==> src/rtl/conv_mode_ctrl.sv <==
// conv_mode_ctrl
//   Frame-synchronous blur mode controller for conv_kernel. Debounces the
//   two board keys, keeps a requested mode, and commits it to the kernel
//   only at the start of vertical sync so every frame uses one mode.
//
// Parameters
//   DEBOUNCE_CYCLES  cycles a synchronized key level must hold to be accepted
//   AUTO_FRAMES      frames between automatic mode advances (auto build only)
//
// Ports
//   clk            pixel clock
//   rst            synchronous reset, active-high
//   key_mode_ni    mode-advance key, active-low, asynchronous
//   key_bypass_ni  bypass-toggle key, active-low, asynchronous
//   vs_ni          vertical sync, active-low
//   blur_en        kernel enable (active mode != OFF)
//   blur_sel       kernel select (active mode == BLUR11)
//   mode_o         active mode: 0 OFF, 1 BLUR3, 2 BLUR11
//   pending_o      requested mode differs from active mode
//   frame_cnt_o    count of vs_ni falling edges, wraps at 16 bits
//
// Build option
//   CONV_CTRL_AUTO_CYCLE_EN  when defined, the mode advances by itself every
//                            AUTO_FRAMES frames without key activity.

module conv_mode_ctrl #(
  parameter int DEBOUNCE_CYCLES = 250000,
  parameter int AUTO_FRAMES     = 120
) (
  input  logic        clk,
  input  logic        rst,
  input  logic        key_mode_ni,
  input  logic        key_bypass_ni,
  input  logic        vs_ni,
  output logic        blur_en,
  output logic        blur_sel,
  output logic [1:0]  mode_o,
  output logic        pending_o,
  output logic [15:0] frame_cnt_o
);

  localparam logic [1:0] MODE_OFF    = 2'd0;
  localparam logic [1:0] MODE_BLUR3  = 2'd1;
  localparam logic [1:0] MODE_BLUR11 = 2'd2;

  localparam logic [1:0] S_IDLE    = 2'd0;
  localparam logic [1:0] S_WAIT_VS = 2'd1;
  localparam logic [1:0] S_APPLY   = 2'd2;

  localparam int            CW      = $clog2(DEBOUNCE_CYCLES + 1);
  localparam logic [CW-1:0] DB_LAST = CW'(DEBOUNCE_CYCLES - 1);

  // ---------------------------------------------------------------------
  // Key path: index 0 = mode key, index 1 = bypass key.
  // ---------------------------------------------------------------------
  logic [1:0]    keys;
  logic [1:0]    sync1, sync2, stable, press;
  logic [CW-1:0] db_cnt [2];

  assign keys = {key_bypass_ni, key_mode_ni};

  always_ff @(posedge clk) begin
    // NOTE: every register here uses <=, so each flop samples the values from
    // before the edge and the synchronizer chain really is two stages deep.
    if (rst) begin
      // NOTE: the counter array is reset element by element; it is a handful
      // of flops, not a RAM, so a synchronous clear costs nothing special.
      sync1  <= '1;
      sync2  <= '1;
      stable <= '1;
      press  <= '0;
      for (int k = 0; k < 2; k++) db_cnt[k] <= '0;
    end else begin
      sync1 <= keys;
      sync2 <= sync1;
      press <= '0;
      for (int k = 0; k < 2; k++) begin
        if (sync2[k] == stable[k]) begin
          db_cnt[k] <= '0;
        end else if (db_cnt[k] == DB_LAST) begin
          stable[k] <= sync2[k];
          db_cnt[k] <= '0;
          // Only a 1->0 stable transition is a press; release is silent.
          press[k]  <= stable[k];
        end else begin
          db_cnt[k] <= db_cnt[k] + CW'(1);
        end
      end
    end
  end

  // ---------------------------------------------------------------------
  // Vertical sync edge and frame counter.
  // ---------------------------------------------------------------------
  logic        vs_d;
  logic        vs_edge;
  logic [15:0] frame_cnt;

  assign vs_edge     = vs_d & ~vs_ni;
  assign frame_cnt_o = frame_cnt;

  // ---------------------------------------------------------------------
  // Optional unattended mode cycling.
  // ---------------------------------------------------------------------
  logic auto_mode;

`ifdef CONV_CTRL_AUTO_CYCLE_EN
  localparam int            AW        = $clog2(AUTO_FRAMES + 1);
  localparam logic [AW-1:0] AUTO_LAST = AW'(AUTO_FRAMES - 1);

  logic [AW-1:0] auto_cnt;
  logic          auto_ev;
  logic          key_ev;

  assign key_ev = press[0] | press[1];

  always_ff @(posedge clk) begin
    if (rst) begin
      auto_cnt <= '0;
      auto_ev  <= 1'b0;
    end else begin
      auto_ev <= 1'b0;
      if (key_ev) begin
        auto_cnt <= '0;
      end else if (vs_edge) begin
        if (auto_cnt == AUTO_LAST) begin
          auto_cnt <= '0;
          auto_ev  <= 1'b1;
        end else begin
          auto_cnt <= auto_cnt + AW'(1);
        end
      end
    end
  end

  // A real key press in the same cycle takes precedence.
  assign auto_mode = auto_ev & ~key_ev;
`else
  // AUTO_FRAMES is a non-negative frame count, so this is a constant 0; it is
  // referenced only so both builds share one parameter list.
  assign auto_mode = (AUTO_FRAMES < 0);
`endif

  // ---------------------------------------------------------------------
  // Requested mode.
  // ---------------------------------------------------------------------
  logic [1:0] req, last_on, active;
  logic       mode_ev;

  assign mode_ev = press[0] | auto_mode;

  always_ff @(posedge clk) begin
    if (rst) begin
      req     <= MODE_OFF;
      last_on <= MODE_BLUR3;
    end else if (press[1]) begin
      // Bypass wins over a same-cycle mode event.
      if (req != MODE_OFF) begin
        last_on <= req;
        req     <= MODE_OFF;
      end else begin
        req <= last_on;
      end
    end else if (mode_ev) begin
      case (req)
        MODE_OFF:   req <= MODE_BLUR3;
        MODE_BLUR3: req <= MODE_BLUR11;
        default:    req <= MODE_OFF;
      endcase
    end
  end

  assign pending_o = (req != active);

  // ---------------------------------------------------------------------
  // Commit FSM and registered kernel controls.
  // ---------------------------------------------------------------------
  logic [1:0] state;

  always_ff @(posedge clk) begin
    if (rst) begin
      state     <= S_IDLE;
      active    <= MODE_OFF;
      vs_d      <= 1'b1;
      frame_cnt <= '0;
      mode_o    <= MODE_OFF;
      blur_en   <= 1'b0;
      blur_sel  <= 1'b0;
    end else begin
      vs_d <= vs_ni;
      if (vs_edge) frame_cnt <= frame_cnt + 16'd1;

      mode_o   <= active;
      blur_en  <= (active != MODE_OFF);
      blur_sel <= (active == MODE_BLUR11);

      case (state)
        S_IDLE: begin
          if (req != active) state <= S_WAIT_VS;
        end
        S_WAIT_VS: begin
          // A request that returns to the active mode is cancelled.
          if (req == active)  state <= S_IDLE;
          else if (vs_edge)   state <= S_APPLY;
        end
        S_APPLY: begin
          active <= req;
          state  <= S_IDLE;
        end
        default: state <= S_IDLE;
      endcase
    end
  end

endmodule

==> config.mk <==
export PLATFORM = ihp-sg13g2
export DESIGN_NAME = conv_mode_ctrl
export DESIGN_NICKNAME = d
export VERILOG_FILES = /design/src/rtl/conv_mode_ctrl.sv
export SDC_FILE = /design/constraint.sdc
export NUM_CORES = 1
export LEC_CHECK = 0
export BUFFER_PORTS_ARGS = -buffer_cell sg13g2_buf_4
export CORE_ASPECT_RATIO = 1.5
export CORE_MARGIN = 25
export CORE_UTILIZATION = 64
export CTS_CLUSTER_DIAMETER = 150
export DETAILED_ROUTE_END_ITERATION = 7
export GPL_TIMING_DRIVEN = 0
export PLACE_DENSITY_LB_ADDON = 0.12
export RECOVER_POWER = 50
export SLEW_MARGIN = 30
export SYNTH_ARGS = -nofsm -noshare
export SYNTH_HDL_FRONTEND = slang
export SYNTH_SLANG_ARGS = --single-unit
==> constraint.sdc <==
create_clock -name clk -period 2.46 [get_ports clk]
set_clock_uncertainty 0.1 [all_clocks]
set_input_delay 0.246 -clock clk [delete_from_list [all_inputs] [get_ports clk]]
set_output_delay 0.246 -clock clk [all_outputs]
set_load 0.03 [all_outputs]
==> ihp-sg13g2_excerpts/config.mk <==
# Some lines of ihp-sg13g2/config.mk
# A value set with ?= is a default, which the design's own settings replace.
export DONT_USE_CELLS += \
sg13g2_lgcp_1 \
sg13g2_sighold \
sg13g2_slgcp_1 \
sg13g2_dfrbp_2
export CORE_MARGIN ?= 17.5
export PLACE_DENSITY ?= 0.65
export MIN_ROUTING_LAYER    ?= Metal2
export MAX_ROUTING_LAYER    ?= Metal5
==> ihp-sg13g2_excerpts/tech.lef <==
# Some lines of ihp-sg13g2/lef/sg13g2_tech.lef
LAYER Metal2
  TYPE ROUTING ;
  DIRECTION VERTICAL ;
  PITCH 0.48 ;
  WIDTH 0.20 ;
END Metal2
LAYER Metal3
  TYPE ROUTING ;
  DIRECTION HORIZONTAL ;
  PITCH 0.42 ;
  WIDTH 0.20 ;
END Metal3
LAYER Metal4
  TYPE ROUTING ;
  DIRECTION VERTICAL ;
  PITCH 0.48 ;
  WIDTH 0.20 ;
END Metal4
LAYER Metal5
  TYPE ROUTING ;
  DIRECTION HORIZONTAL ;
  PITCH 0.42 ;
  WIDTH 0.20 ;
END Metal5
# Some lines of ihp-sg13g2/lef/sg13g2_stdcell.lef
SITE CoreSite
  CLASS CORE ;
  SIZE 0.48 BY 3.78 ;
END CoreSite
==> ihp-sg13g2_excerpts/setRC.tcl <==
# Some lines of ihp-sg13g2/setRC.tcl
# Resistance in kohm and capacitance in pF, per um of wire. Final timing uses extracted values instead.
set_layer_rc -layer Metal2 -resistance 2.53519E-03 -capacitance 1.69121E-04
set_layer_rc -layer Metal3 -resistance 1.54329E-03 -capacitance 1.82832E-04
set_layer_rc -layer Metal4 -resistance 6.31424E-04 -capacitance 1.66454E-04
set_layer_rc -layer Metal5 -resistance 6.84051E-04 -capacitance 8.57431E-05
set_wire_rc -signal -resistance 2.07259E-03 -capacitance 1.73072E-04
set_wire_rc -clock -resistance 2.48603E-03 -capacitance 1.44812E-04
==> ihp-sg13g2_excerpts/cells.lib <==
/* An excerpt, not the whole library; the values are those that the flow read. Cells: for some kinds
   of gate, the type with the most total area after synthesis of the first run. It also covers part
   of the worst setup path after layout of the first run. Some of that path's arcs have their delay
   table, in full. Other cells, attributes and tables are omitted. */
/* ihp-sg13g2/lib/sg13g2_stdcell_typ_1p20V_25C.lib */
library (sg13g2_stdcell_typ_1p20V_25C) {
  delay_model : table_lookup;
  capacitive_load_unit (1,pf);
  leakage_power_unit : "1pW";
  time_unit : "1ns";
  voltage_unit : "1V";
  nom_temperature : 25;
  nom_voltage : 1.2;
  operating_conditions (sg13g2_stdcell_typ_1p20V_25C) {
    process : 1;
    temperature : 25;
    voltage : 1.2;
  }
  lu_table_template (TIMING_DELAY_7x7ds1) {
    variable_1 : input_net_transition;
    variable_2 : total_output_net_capacitance;
  }
  cell (sg13g2_buf_4) {
    area : 14.5152;
    pin (X) {
      direction : "output";
      function : "A";
      max_capacitance : 1.2;
      timing () {
        related_pin : "A";
        timing_sense : positive_unate;
        timing_type : combinational;
        cell_fall (TIMING_DELAY_7x7ds1) {
          index_1 ("0.0186, 0.0966, 0.174, 0.3294, 0.6408, 1.263, 2.5074");
          index_2 ("0.001, 0.0936, 0.156, 0.2592, 0.432, 0.72, 1.2");
          values ( \
            "0.0624446, 0.126646, 0.162059, 0.219971, 0.3164, 0.47678, 0.744084", \
            "0.0998451, 0.165055, 0.200625, 0.258456, 0.354944, 0.515315, 0.782426", \
            "0.124525, 0.191821, 0.227359, 0.285247, 0.381483, 0.541902, 0.809068", \
            "0.159644, 0.231784, 0.267445, 0.325087, 0.421314, 0.581694, 0.848629", \
            "0.206049, 0.287523, 0.324136, 0.381138, 0.476863, 0.636349, 0.903047", \
            "0.260422, 0.356317, 0.393672, 0.451581, 0.546171, 0.704788, 0.970741", \
            "0.316414, 0.433542, 0.476436, 0.536923, 0.632485, 0.792146, 1.05667" \
          );
        }
      }
    }
    pin (A) {
      direction : "input";
      capacitance : 0.00370215;
    }
  }
  cell (sg13g2_dfrbpq_1) {
    area : 48.9888;
    cell_leakage_power : 510.516;
    pin (Q) {
      direction : "output";
      function : "IQ";
      max_capacitance : 0.3;
    }
    pin (CLK) {
      direction : "input";
      capacitance : 0.00276968;
    }
    pin (D) {
      direction : "input";
      capacitance : 0.00141962;
    }
    pin (RESET_B) {
      direction : "input";
      capacitance : 0.00508666;
    }
    ff (IQ,IQN) {
      clear : "RESET_B'";
      clocked_on : "CLK";
      next_state : "D";
    }
  }
  cell (sg13g2_mux2_1) {
    area : 18.144;
    cell_leakage_power : 246.339;
    pin (X) {
      direction : "output";
      function : "(!S*A0)+(S*A1)";
      max_capacitance : 0.3;
    }
    pin (A0) {
      direction : "input";
      capacitance : 0.00278055;
    }
    pin (A1) {
      direction : "input";
      capacitance : 0.00288461;
    }
    pin (S) {
      direction : "input";
      capacitance : 0.00505031;
    }
  }
  cell (sg13g2_nand3_1) {
    area : 9.072;
    cell_leakage_power : 87.1848;
    pin (Y) {
      direction : "output";
      function : "!(A*B*C)";
      max_capacitance : 0.3;
    }
    pin (A) {
      direction : "input";
      capacitance : 0.00287977;
    }
    pin (B) {
      direction : "input";
      capacitance : 0.00300949;
    }
    pin (C) {
      direction : "input";
      capacitance : 0.00297917;
    }
  }
  cell (sg13g2_nand4_1) {
    area : 10.8864;
    pin (Y) {
      direction : "output";
      function : "!(A*B*C*D)";
      max_capacitance : 0.3;
      timing () {
        related_pin : "A";
        timing_sense : negative_unate;
        timing_type : combinational;
        cell_fall (TIMING_DELAY_7x7ds1) {
          index_1 ("0.0186, 0.0966, 0.174, 0.3294, 0.6408, 1.263, 2.5074");
          index_2 ("0.001, 0.0234, 0.039, 0.0648, 0.108, 0.18, 0.3");
          values ( \
            "0.0571422, 0.23621, 0.358715, 0.560983, 0.899797, 1.46363, 2.40448", \
            "0.0832838, 0.269501, 0.392465, 0.595222, 0.934148, 1.49842, 2.43911", \
            "0.101703, 0.302745, 0.426483, 0.629321, 0.968394, 1.53301, 2.47339", \
            "0.128065, 0.362824, 0.492718, 0.69756, 1.03638, 1.60097, 2.54196", \
            "0.166688, 0.458366, 0.607765, 0.829731, 1.17673, 1.74079, 2.68016", \
            "0.222943, 0.598115, 0.783269, 1.04512, 1.43144, 2.02012, 2.9652", \
            "0.306275, 0.798252, 1.03454, 1.36326, 1.83016, 2.50546, 3.51282" \
          );
        }
      }
    }
    pin (A) {
      direction : "input";
      capacitance : 0.00287103;
    }
    pin (B) {
      direction : "input";
      capacitance : 0.00301034;
    }
    pin (C) {
      direction : "input";
      capacitance : 0.00302907;
    }
    pin (D) {
      direction : "input";
      capacitance : 0.00299934;
    }
  }
  cell (sg13g2_nor2_1) {
    area : 7.2576;
    cell_leakage_power : 82.9235;
    pin (Y) {
      direction : "output";
      function : "!(A+B)";
      max_capacitance : 0.3;
    }
    pin (A) {
      direction : "input";
      capacitance : 0.00304068;
    }
    pin (B) {
      direction : "input";
      capacitance : 0.00291906;
    }
  }
  cell (sg13g2_nor4_2) {
    area : 21.7728;
    pin (Y) {
      direction : "output";
      function : "!(A+B+C+D)";
      max_capacitance : 0.6;
      timing () {
        related_pin : "A";
        timing_sense : negative_unate;
        timing_type : combinational;
        cell_rise (TIMING_DELAY_7x7ds1) {
          index_1 ("0.0186, 0.0966, 0.174, 0.3294, 0.6408, 1.263, 2.5074");
          index_2 ("0.001, 0.0468, 0.078, 0.1296, 0.216, 0.36, 0.6");
          values ( \
            "0.111204, 0.386114, 0.570494, 0.875226, 1.38517, 2.23498, 3.65122", \
            "0.13666, 0.41212, 0.597162, 0.9026, 1.41326, 2.26325, 3.67965", \
            "0.153314, 0.431654, 0.616906, 0.92241, 1.43355, 2.28362, 3.69974", \
            "0.175937, 0.465974, 0.651832, 0.95763, 1.47227, 2.31937, 3.73643", \
            "0.202236, 0.523651, 0.715443, 1.02435, 1.53574, 2.3867, 3.80406", \
            "0.226634, 0.61119, 0.819002, 1.14323, 1.66535, 2.51877, 3.93516", \
            "0.251214, 0.738489, 0.981652, 1.3404, 1.89618, 2.77534, 4.20275" \
          );
        }
      }
    }
    pin (A) {
      direction : "input";
      capacitance : 0.00575888;
    }
    pin (B) {
      direction : "input";
      capacitance : 0.00571716;
    }
    pin (C) {
      direction : "input";
      capacitance : 0.00567206;
    }
    pin (D) {
      direction : "input";
      capacitance : 0.00553397;
    }
  }
  cell (sg13g2_xnor2_1) {
    area : 14.5152;
    cell_leakage_power : 194.767;
    pin (Y) {
      direction : "output";
      function : "!(A^B)";
      max_capacitance : 0.3;
    }
    pin (A) {
      direction : "input";
      capacitance : 0.00562179;
    }
    pin (B) {
      direction : "input";
      capacitance : 0.00508831;
    }
  }
}
# == Cells and area after synthesis of the first run, for the excerpt's cell types ==
# synth_cells_by_type
cell,count,area_um2
dfrbpq_1,73,3576.2
xnor2_1,31,450.0
nor2_1,39,283.0
mux2_1,10,181.4
nand3_1,18,163.3
nand4_1,11,119.8
nor4_2,3,65.3
buf_4,1,14.5
other types (23),166,1627.5
all cells,352,6481.0

# == Cell delays on the worst setup path of the routed design of the first run ==
# Extracted parasitics: loads include the wires, and delays are computed at the effective capacitance, not at the whole load.
# layout_launch
path_type,reg-to-reg
launch_clock_arrival_ns,0.3277
# layout_arcs
cell,arc,edges,wire_delay_in_ns,input_slew_ns,output_load_pF,arc_delay_ns
dfrbpq_1,CLK to Q,rise to rise,0.0000,0.0326,0.0278,0.2404
nand4_1,A to Y,rise to fall,0.0004,0.1185,0.0129,0.1894
buf_4,A to X,fall to fall,0.0001,0.1783,0.0146,0.1353
buf_1,A to X,fall to fall,0.0000,0.0321,0.0385,0.1473
nor4_2,A to Y,fall to rise,0.0006,0.1242,0.0383,0.3673
buf_8,A to X,rise to rise,0.0004,0.3667,0.0142,0.1655
buf_1,A to X,rise to rise,0.0001,0.0370,0.0389,0.1663
nor3_1,B to Y,rise to fall,0.0004,0.1636,0.0043,0.0818
# layout_capture
t_arrival_ns,1.8231
required_time_ns,2.5662
setup_slack_ns,0.7431

==> results of run 1 <==
[cell families after synthesis]
family | after synthesis | share of synthesized area (%)
simple gates | 182 | 26.62
flops | 73 | 55.18
other cells | 1 | 0.1120
buf+inv | 31 | 3.387
compound gates | 9 | 1.511
mux | 11 | 3.108
xor+xnor | 45 | 10.08
[per-layer routing]
layer / routed length, um / part of all wire (%) / vias to the layer above / global-route usage [%]
Metal1: - / - / 1470 / -
Metal2: 6297 / 63 / 1190 / 19.10
Metal3: 3572 / 35 / 50 / 8.219
Metal4: 204 / 2.0 / 0 / 0
Metal5: 0 / 0 / - / 0
[metrics by stage]
| stage | instance area, um^2 | hold slack [ns] |
|---|---|---|
| 4_1_cts | 7925 | 0.09407 |
| 3_3_place_gp | 7352 | 0.1602 |
| 5_1_grt | 7780 | 0.09455 |
| 2_1_floorplan | 7004 | 0.1488 |
| 6_report | 7780 | 0.1037 |
| 3_5_place_dp | 7446 | 0.1622 |
[synth_stat cells, types with 2 or more instances]
| library cell | n |
|---|---|
| sg13g2_and4_1 | 6 |
| sg13g2_buf_1 | 9 |
| sg13g2_nor4_2 | 3 |
| sg13g2_a21oi_1 | 5 |
| sg13g2_nor4_1 | 20 |
| sg13g2_or4_1 | 5 |
| sg13g2_nand3_1 | 18 |
| sg13g2_xor2_1 | 14 |
| sg13g2_nand2_1 | 17 |
| sg13g2_xnor2_1 | 31 |
| sg13g2_dfrbpq_1 | 73 |
| sg13g2_a221oi_1 | 2 |
| sg13g2_and3_1 | 3 |
| sg13g2_and2_1 | 5 |
| sg13g2_nor2_1 | 39 |
| sg13g2_inv_1 | 18 |
| sg13g2_nor2b_1 | 10 |
| sg13g2_buf_2 | 2 |
| sg13g2_mux2_1 | 10 |
| sg13g2_or2_1 | 11 |
| sg13g2_nor3_1 | 31 |
| sg13g2_nand4_1 | 11 |
[how the worst min path moves through the flow]
stage                endpoint
global placement     state[1]
finish              stable[1]
CTS                 stable[1]
floorplan            state[1]
global route        stable[1]
detailed placement   state[1]
[tightest hold or removal path, delay by kind of cell]
kind	cells	cell delay [ns]
buf+inv	1	0.06
mux	1	0.09
simple gates	1	0.07
[registers in the layout, summed over array words and instances, names as in the netlist, 2 cells and up]
signal       flops
db_cnt          36
frame_cnt_o     16
active           2
last_on          2
mode_o           2
press            2
req              2
stable           2
state            2
sync1            2
sync2            2
[power by group through the flow]
stage / Clock (mW) / Combinational [mW] / Sequential (mW)
2_1_floorplan: 0 / 0.0254 / 1.62
3_5_place_dp: 0 / 0.0420 / 1.62
4_1_cts: 0.822 / 0.0453 / 1.60
3_3_place_gp: 0 / 0.0386 / 1.62
5_1_grt: 0.880 / 0.0517 / 1.60
6_report: 0.803 / 0.0450 / 1.60
[layout make-up]
type / count / area, um^2 / area share [%]
sequential: 73 / 3576 / 45.97
multi-input combinational: 247 / 2678 / 34.42
tie: 73 / 529.8 / 6.810
clock buffer: 17 / 391.9 / 5.037
timing repair buffer: 40 / 346.6 / 4.454
buffer: 13 / 121.6 / 1.563
inverter: 18 / 97.98 / 1.259
clock inverter: 7 / 38.10 / 0.4897
[repair_timing]
| item | CTS | global route |
|---|---|---|
| endpoints found under the hold margin | 3 | 0 |
| endpoints found under the setup margin | 0 | 0 |
| hold buffers | 3 | 0 |
| setup buffers | 0 | 0 |
==> impl_results.rst, run 1 <==
.. list-table::
   :header-rows: 1

   * - Metric
     - Value
   * - Starting density of the core
     - 65.66%
   * - Core outline area
     - ~0.0099 mm^2
   * - Global-route wire length before repair
     - 17160 um
   * - Fraction of layout cells with a size suffix above 1
     - between 5 and 6%
   * - Part of the cycle the worst path needs
     - a little over two thirds
   * - Series of cell instances along the critical path
     - nand4_1, buf_4, buf_1, nor4_2, buf_8, buf_1, nor3_1
   * - Achievable frequency
     - ~580 MHz
   * - Cell count after placement
     - roughly 460
   * - Rows
     - 32
   * - Die Footprint
     - 0.02290 mm^2
   * - Crit Path Max Fanout
     - 8
   * - Number of buffer cells added on primary ports
     - 24
   * - Final Hold Fails
     - 0
   * - Register bit total from synthesis
     - 73
   * - Logic gate share of total power
     - 1.8%
   * - Vias
     - between 2000 and 3000
   * - IR Drop Worst-Case VDD
     - 2.275 mV
   * - Number of max-fanout violations in the final report
     - 1
   * - Top post-synthesis cells by area
     - sg13g2_dfrbpq_1 55%, sg13g2_xnor2_1 6.9%, sg13g2_nor2_1 4.4%
   * - Critical Path Source Type
     - register
   * - Required time of the critical path
     - around 2.6 ns
   * - Unrepaired setup endpoints after global routing
     - false
   * - Clock tree from TritonCTS
     - done
   * - Synth top area share
     - 55.18%
   * - Total CTS buffers
     - 17
   * - Sum of negative setup slack
     - 0 ns
   * - Insertion delay of the later-clocked pin in the worst-skew pair
     - 0.33 ns
   * - Worst slew margin
     - ~84%
   * - Via count normalized by instance count
     - 5.553
   * - Total number of yosys warnings
     - 1
   * - Synthesized cell area
     - roughly 0.0065 mm^2
   * - WS Path Type
     - register to register
   * - Worst Setup End Kind
     - register
   * - Reg power frac
     - 65.4%
   * - Source of the critical timing path
     - db_cnt[1][0]
   * - Chip Height
     - between 150 and 200 um
   * - HPWL Detailed
     - 7466 um
   * - Reg-to-reg critical path endpoint
     - db_cnt[1][10]
   * - Detailed-route wire length per cell
     - 20.64 um
   * - Antenna-violating nets left
     - 0
   * - Worst hold path cell count
     - 3
   * - Worst hold path type
     - input port to register
   * - Cell type with the highest occurrence count on the critical path
     - sg13g2_buf_1
   * - Dpl ws
     - 0.7779 ns
   * - Final worst-path setup slack
     - approximately 0.74 ns
   * - Slew Limit Fails
     - 0
   * - Delay of the slowest critical-path stage
     - approximately 0.37 ns
   * - Detailed Route WL
     - 10070 um
   * - Buffers and inverters on the worst path
     - 4
   * - Most frequently used flop master after synthesis
     - sg13g2_dfrbpq_1
   * - Pwr per Cell Area
     - 315.2 mW/mm^2
   * - Gate Count Post-Synth
     - 352
   * - Cell-internal power
     - between 2 and 2.5 mW
   * - Maximum number of pins on one net before global-route repair
     - 17
   * - Final core utilization
     - between 70% and 80%
   * - Iteration-0 DRC Markers
     - 224
   * - Sink Count
     - 73
   * - Number of levels in the clock H-tree
     - 4
   * - Worst path depth
     - 7
   * - Initial antenna violation count
     - 0
   * - Worst Path Arrival
     - 1.82 ns
   * - Post-synthesis cell type with the largest combined area
     - sg13g2_dfrbpq_1
   * - Number of buffers on the longest clock path
     - 2
   * - Top Family by Delay on Critical Path
     - simple AND/OR/NAND/NOR gates
   * - Final instance count without filler cells
     - 488
   * - Pre-antenna DRT Iters
     - 4
   * - R2R Setup Slk
     - 0.74 ns
   * - Clk slew on worst S/H paths
     - 0.03 ns
   * - Clock share of power
     - about a third
   * - FF-to-FF path depth
     - 7
   * - GRT Resource Usage Total
     - 6.525%
   * - Sequential element share of the synthesized area
     - approximately 55%
   * - Run status
     - finished, violations left
   * - Final critical delay including setup and external delays
     - roughly 1.7 ns
   * - I/O pin total
     - 26
   * - Gp weighted congestion
     - 0.4914
   * - Number of well-tap cells placed
     - 0
   * - Finish-stage setup viols
     - 0
   * - Area added between synthesis and finish
     - 20.04%
   * - Diodes inserted
     - 0
   * - Worst Min Path Start
     - rst
   * - Total power
     - 2.453 mW
   * - Post-cts gate resize count
     - 0
   * - Mean area per synthesized cell
     - 18.41 um^2
   * - Violated checks
     - max-fanout violations
   * - Leakage power total
     - 171.0 nW
   * - Net switching power
     - 0.3417 mW
   * - Max-cap violations
     - 0
   * - Die width
     - 132.2 um
   * - Vias in the first global route
     - 2829
   * - Transition at the pin with the smallest max-transition slack
     - 0.4088 ns
   * - Gr ovfl total
     - 0
   * - Launching point of the worst reg2reg path
     - db_cnt[1][0]
   * - Layout filler cell count
     - 401
   * - Proportion of total power due to net switching
     - 13.93%
   * - Critical path destination
     - db_cnt[1][10]
   * - Library cell contributing the largest single delay on the critical path
     - sg13g2_nor4_2
   * - Root buffer cell
     - sg13g2_buf_4
   * - Post-layout net count
     - about 490
   * - Remaining routing DRC violations
     - 0
   * - Commonest cells after routing, fill and taps aside
     - 73 x sg13g2_dfrbpq_1, 73 x sg13g2_tiehi, 42 x sg13g2_buf_1
   * - Post-synthesis cell type count
     - 31
No activity file was read; power rests on OpenSTA's default activity.
==> run 2, diff against run 1 <==
Settings changed: ABC_AREA set to 1, CORE_UTILIZATION 64 to 58.
Clock period 2.46 ns to 1.75 ns, I/O delays scaled along.
==> run 2 against run 1 <==
  * The flow still finishes with violations (max-fanout violations)
  * Via count fell by 7.2%
  * Setup slack lost 0.66 ns
  * Non-clock buffer count grew 20
  * Worst hold slack lost 0.068 ns
  * Wire length is 13% lower
  * Sequential share of layout area increased by 1.6 points
  * Critical path type unchanged
==> impl_results.rst, run 2 <==
.. list-table::
   :header-rows: 1

   * - Metric
     - Value
   * - Fraction of layout cells with a size suffix above 1
     - 15.31% (+9.4 points)
   * - Worst hold path cell count
     - 3 (unchanged)
   * - Chip Height
     - 173.3 um (about the same)
   * - Most common library cell in the layout ignoring fill and taps
     - sg13g2_tiehi
   * - Gate Count Post-Synth
     - 353 (+0.28%)
   * - Detailed-route wire length per cell
     - 16.93 um (-18%)
   * - Footprint of the flip-flops and latches
     - 0.003583 mm^2 (+0.20%)
   * - Unrepaired setup endpoints after global routing
     - true
   * - Vias
     - 2514 (-7.2%)
   * - Crit Path Max Fanout
     - 3 (-5)
   * - Die width
     - 132.2 um (about the same)
   * - Leakage power total
     - 189.2 nW (+11%)
   * - FF-to-FF path depth
     - 15 (+8)
   * - Pre-antenna DRT Iters
     - 4 (unchanged)
   * - Final instance count without filler cells
     - 516 (+5.7%)
   * - Diodes inserted
     - 0 (unchanged)
   * - Net switching power
     - 0.4830 mW (+41%)
   * - Number of buffers on the longest clock path
     - 2 (unchanged)
   * - Cell-internal power
     - 2.968 mW (+41%)
   * - Area added between synthesis and finish
     - 28.08%
   * - Post-synthesis cell type count
     - 25 (-19%)
   * - Reg power frac
     - 65.3% (about the same)
   * - Worst hold path type
     - input port to register
   * - Clock tree from TritonCTS
     - done
   * - IR Drop Worst-Case VDD
     - 3.317 mV (+46%)
   * - R2R Setup Slk
     - 0.09 ns (-0.66 ns)
   * - Cell with the most instances after synthesis
     - sg13g2_dfrbpq_1
   * - Total number of yosys warnings
     - 1 (unchanged)
   * - Fin Hold WS
     - 0.03525 ns (-0.06844 ns)
   * - Synthesized cell area
     - 0.005880 mm^2 (-9.3%)
   * - Final critical delay including setup and external delays
     - 1.665 ns (-0.05234 ns)
   * - Worst Setup End Kind
     - register
   * - Via count normalized by instance count
     - 4.872 (-12%)
   * - Achievable frequency
     - 600.8 MHz (+3.1%)
   * - Gp weighted congestion
     - 0.5002 (+1.8%)
   * - Critical Path Source Type
     - register
   * - WS Path Type
     - register to register
   * - Final Hold Fails
     - 0 (unchanged)
   * - Total CTS buffers
     - 17 (unchanged)
   * - Run status
     - finished, violations left
   * - Total power
     - 3.451 mW (+41%)
   * - Gr ovfl total
     - 0 (unchanged)
   * - Rows
     - 32 (unchanged)
   * - Root buffer cell
     - sg13g2_buf_4
   * - Clk slew on worst S/H paths
     - 0.03 ns (about the same)
   * - Global-route wire length before repair
     - 13980 um (-19%)
   * - Launching point of the worst reg2reg path
     - db_cnt[1][0]
   * - Clock share of power
     - 32.9% (about the same)
   * - Final cell area excluding filler cells
     - 0.007532 mm^2 (-3.2%)
   * - Transition at the pin with the smallest max-transition slack
     - 0.2293 ns (-0.1795 ns)
   * - Iteration-0 DRC Markers
     - 94 (-58%)
   * - Final worst-path setup slack
     - 0.08543 ns (-0.6577 ns)
   * - Number of max-fanout violations in the final report
     - 1 (unchanged)
   * - Number of buffer cells added on primary ports
     - 24 (unchanged)
   * - Remaining routing DRC violations
     - 0 (unchanged)
   * - Finish-stage setup viols
     - 0 (unchanged)
   * - Maximum number of pins on one net before global-route repair
     - 17 (unchanged)
   * - Detailed Route WL
     - 8734 um (-13%)
   * - Dpl ws
     - -0.1460 ns (-0.9239 ns)
   * - Part of the cycle the worst path needs
     - 95.12% (+25 points)
   * - Proportion of total power due to net switching
     - 14.00% (+0.063 points)
   * - Mean area per synthesized cell
     - 16.66 um^2 (-9.5%)
   * - Worst Path Arrival
     - 1.76 ns (-0.06 ns)
   * - Insertion delay of the later-clocked pin in the worst-skew pair
     - 0.33 ns (about the same)
   * - Number of levels in the clock H-tree
     - 4 (unchanged)
   * - Hold Crit Endpoint
     - stable[1]
   * - Pwr per Cell Area
     - 458.2 mW/mm^2 (+45%)
   * - Vias in the first global route
     - 2420 (-14%)
   * - Required time of the critical path
     - 1.85 ns (-0.72 ns)
   * - Worst Min Path Start
     - rst
   * - Post-layout net count
     - 516 (+5.7%)
   * - Register with the most flip-flops
     - db_cnt
   * - Starting density of the core
     - 59.58% (-6.1 points)
   * - Post-synthesis cell type with the largest combined area
     - sg13g2_dfrbpq_1
   * - Synth top area share
     - 60.81% (+5.6 points)
   * - Commonest cells after routing, fill and taps aside
     - 73 x sg13g2_tiehi, 69 x sg13g2_dfrbpq_1, 68 x sg13g2_nor2_1
   * - Worst slew margin
     - 90.86% (+7.2 points)
   * - Flip-flop count of the largest register after layout
     - 36 (unchanged)
   * - Sequential element share of the synthesized area
     - 60.81% (+5.6 points)
   * - Most frequently used flop master after synthesis
     - sg13g2_dfrbpq_1
   * - I/O pin total
     - 26 (unchanged)
   * - Cell count after placement
     - 454 (-1.5%)
   * - Max-cap violations
     - 0 (unchanged)
   * - Initial antenna violation count
     - 0 (unchanged)
   * - Reg-to-reg critical path endpoint
     - db_cnt[1][17]
   * - Violated checks
     - max-fanout violations
   * - Total area of multi-input combinational cells
     - 0.001976 mm^2 (-26%)
   * - Top post-synthesis cells by area
     - sg13g2_dfrbpq_1 61%, sg13g2_nor2_1 8.4%, sg13g2_nor3_1 7.9%
   * - Sink Count
     - 73 (unchanged)
   * - Dpl cell area
     - 0.006788 mm^2 (-8.8%)
   * - Die Footprint
     - 0.02292 mm^2 (about the same)
   * - Logic gate share of total power
     - 1.9% (about the same)
   * - Synth cell count leaders
     - 73 x sg13g2_dfrbpq_1, 68 x sg13g2_nor2_1, 51 x sg13g2_inv_1, 51 x sg13g2_nor3_1, 27 x sg13g2_nand2_1
   * - Slew Limit Fails
     - 0 (unchanged)
   * - Antenna-violating nets left
     - 0 (unchanged)
   * - Register bit total from synthesis
     - 73 (unchanged)
   * - GRT Resource Usage Total
     - 5.328% (-1.2 points)
   * - Number of well-tap cells placed
     - 0 (unchanged)
   * - HPWL Detailed
     - 6350 um (-15%)
   * - Layout filler cell count
     - 418 (+4.2%)
   * - Core outline area
     - 0.009870 mm^2 (unchanged)
run 2: cell types whose count changed after synthesis, moves of 9 or more:
| cell | delta |
|---|---|
| sg13g2_nor2_1 | +29 |
| sg13g2_or2_1 | -11 |
| sg13g2_xor2_1 | -14 |
| sg13g2_xnor2_1 | -29 |
| sg13g2_nor2b_2 | +9 |
| sg13g2_mux2_1 | -10 |
| sg13g2_nor4_1 | -18 |
| sg13g2_inv_1 | +33 |
| sg13g2_nand3_1 | -14 |
| sg13g2_nand2_1 | +10 |
| sg13g2_nor3_1 | +20 |
| sg13g2_a21oi_1 | +9 |
run 2: what timing repair did:
action,in CTS,in global routing
setup buffers,9,26
hold buffers,3,0
resized for setup,3,8
hold endpoints to repair,4,0
endpoints found under the setup margin,5,11
cloned,0,0
pin swaps,7,16
run 2: critical path, stage by stage (launching register included):
cell	delay [ns]
sg13g2_dfrbpq_2	0.19
sg13g2_nand2_2	0.06
sg13g2_nor2b_2	0.08
sg13g2_nand2_2	0.08
sg13g2_nor2b_2	0.09
sg13g2_nand2_2	0.07
sg13g2_nor2_2	0.08
sg13g2_nand2_2	0.06
sg13g2_nor2b_2	0.06
sg13g2_nand2_2	0.06
sg13g2_nor2b_2	0.08
sg13g2_nand2_2	0.08
sg13g2_nor3_2	0.10
sg13g2_buf_2	0.11
sg13g2_nand4_1	0.13
sg13g2_a21oi_1	0.11
run 2: power by group through the flow:
stage	Sequential (mW)	Combinational (mW)	Clock, mW
5_1_grt	2.25	0.0742	1.24
6_report	2.25	0.0646	1.13
4_1_cts	2.25	0.0605	1.16
3_5_place_dp	2.27	0.0559	0
2_1_floorplan	2.28	0.0355	0
3_3_place_gp	2.27	0.0531	0
run 2: per-layer routing:
| layer | wire length [um] | up-vias | share of wire [%] | GRT usage, % |
|---|---|---|---|---|
| Metal1 | - | 1440 | - | - |
| Metal2 | 5396 | 1040 | 62 | 15.14 |
| Metal3 | 3121 | 34 | 36 | 7.034 |
| Metal4 | 216 | 0 | 2.5 | 0.03938 |
| Metal5 | 0 | - | 0 | 0 |
run 2: through the flow:
stage	util, %	setup TNS, ns
after floorplan	-	0
after global placement	68.40	-0.2736
after detailed placement	68.77	-0.4317
after CTS	74.41	0
after global routing	76.31	-0.2301
final	76.31	0
run 2: layout make-up:
| cell class | count | share of cell area, % |
|---|---|---|
| buffer | 6 | 0.6745 |
| clock buffer | 17 | 5.204 |
| clock inverter | 7 | 0.5059 |
| inverter | 53 | 3.951 |
| multi-input combinational | 220 | 26.23 |
| sequential | 73 | 47.58 |
| tie | 73 | 7.034 |
| timing repair buffer | 67 | 8.817 |
run 2: logic make-up (layout without fill, tap and decap cells):
group                     count (synthesis)  count (layout)  share of synthesized area [%]
and+or+nand+nor                         195             195                          29.07
other                                     1              73                         0.1234
xor gates and xnor gates                  2               2                         0.4937
DFF                                      73              73                          60.81
AOI/OAI and AO/OA                        23              23                          3.610
buffers and inverters                    59             150                          5.893
run 2: worst max-delay path by stage:
stage	start	end	slack, ns	cells past startpoint
floorplan	frame_cnt_o[0]	frame_cnt_o[15]	0.09	9
CTS	db_cnt[1][1]	db_cnt[1][16]	0.007	16
finish	db_cnt[1][0]	db_cnt[1][17]	0.09	15
detailed placement	vs_ni	frame_cnt_o[15]	-0.15	11
global placement	vs_ni	frame_cnt_o[15]	-0.15	11
global route	frame_cnt_o[0]	frame_cnt_o[15]	-0.05	10
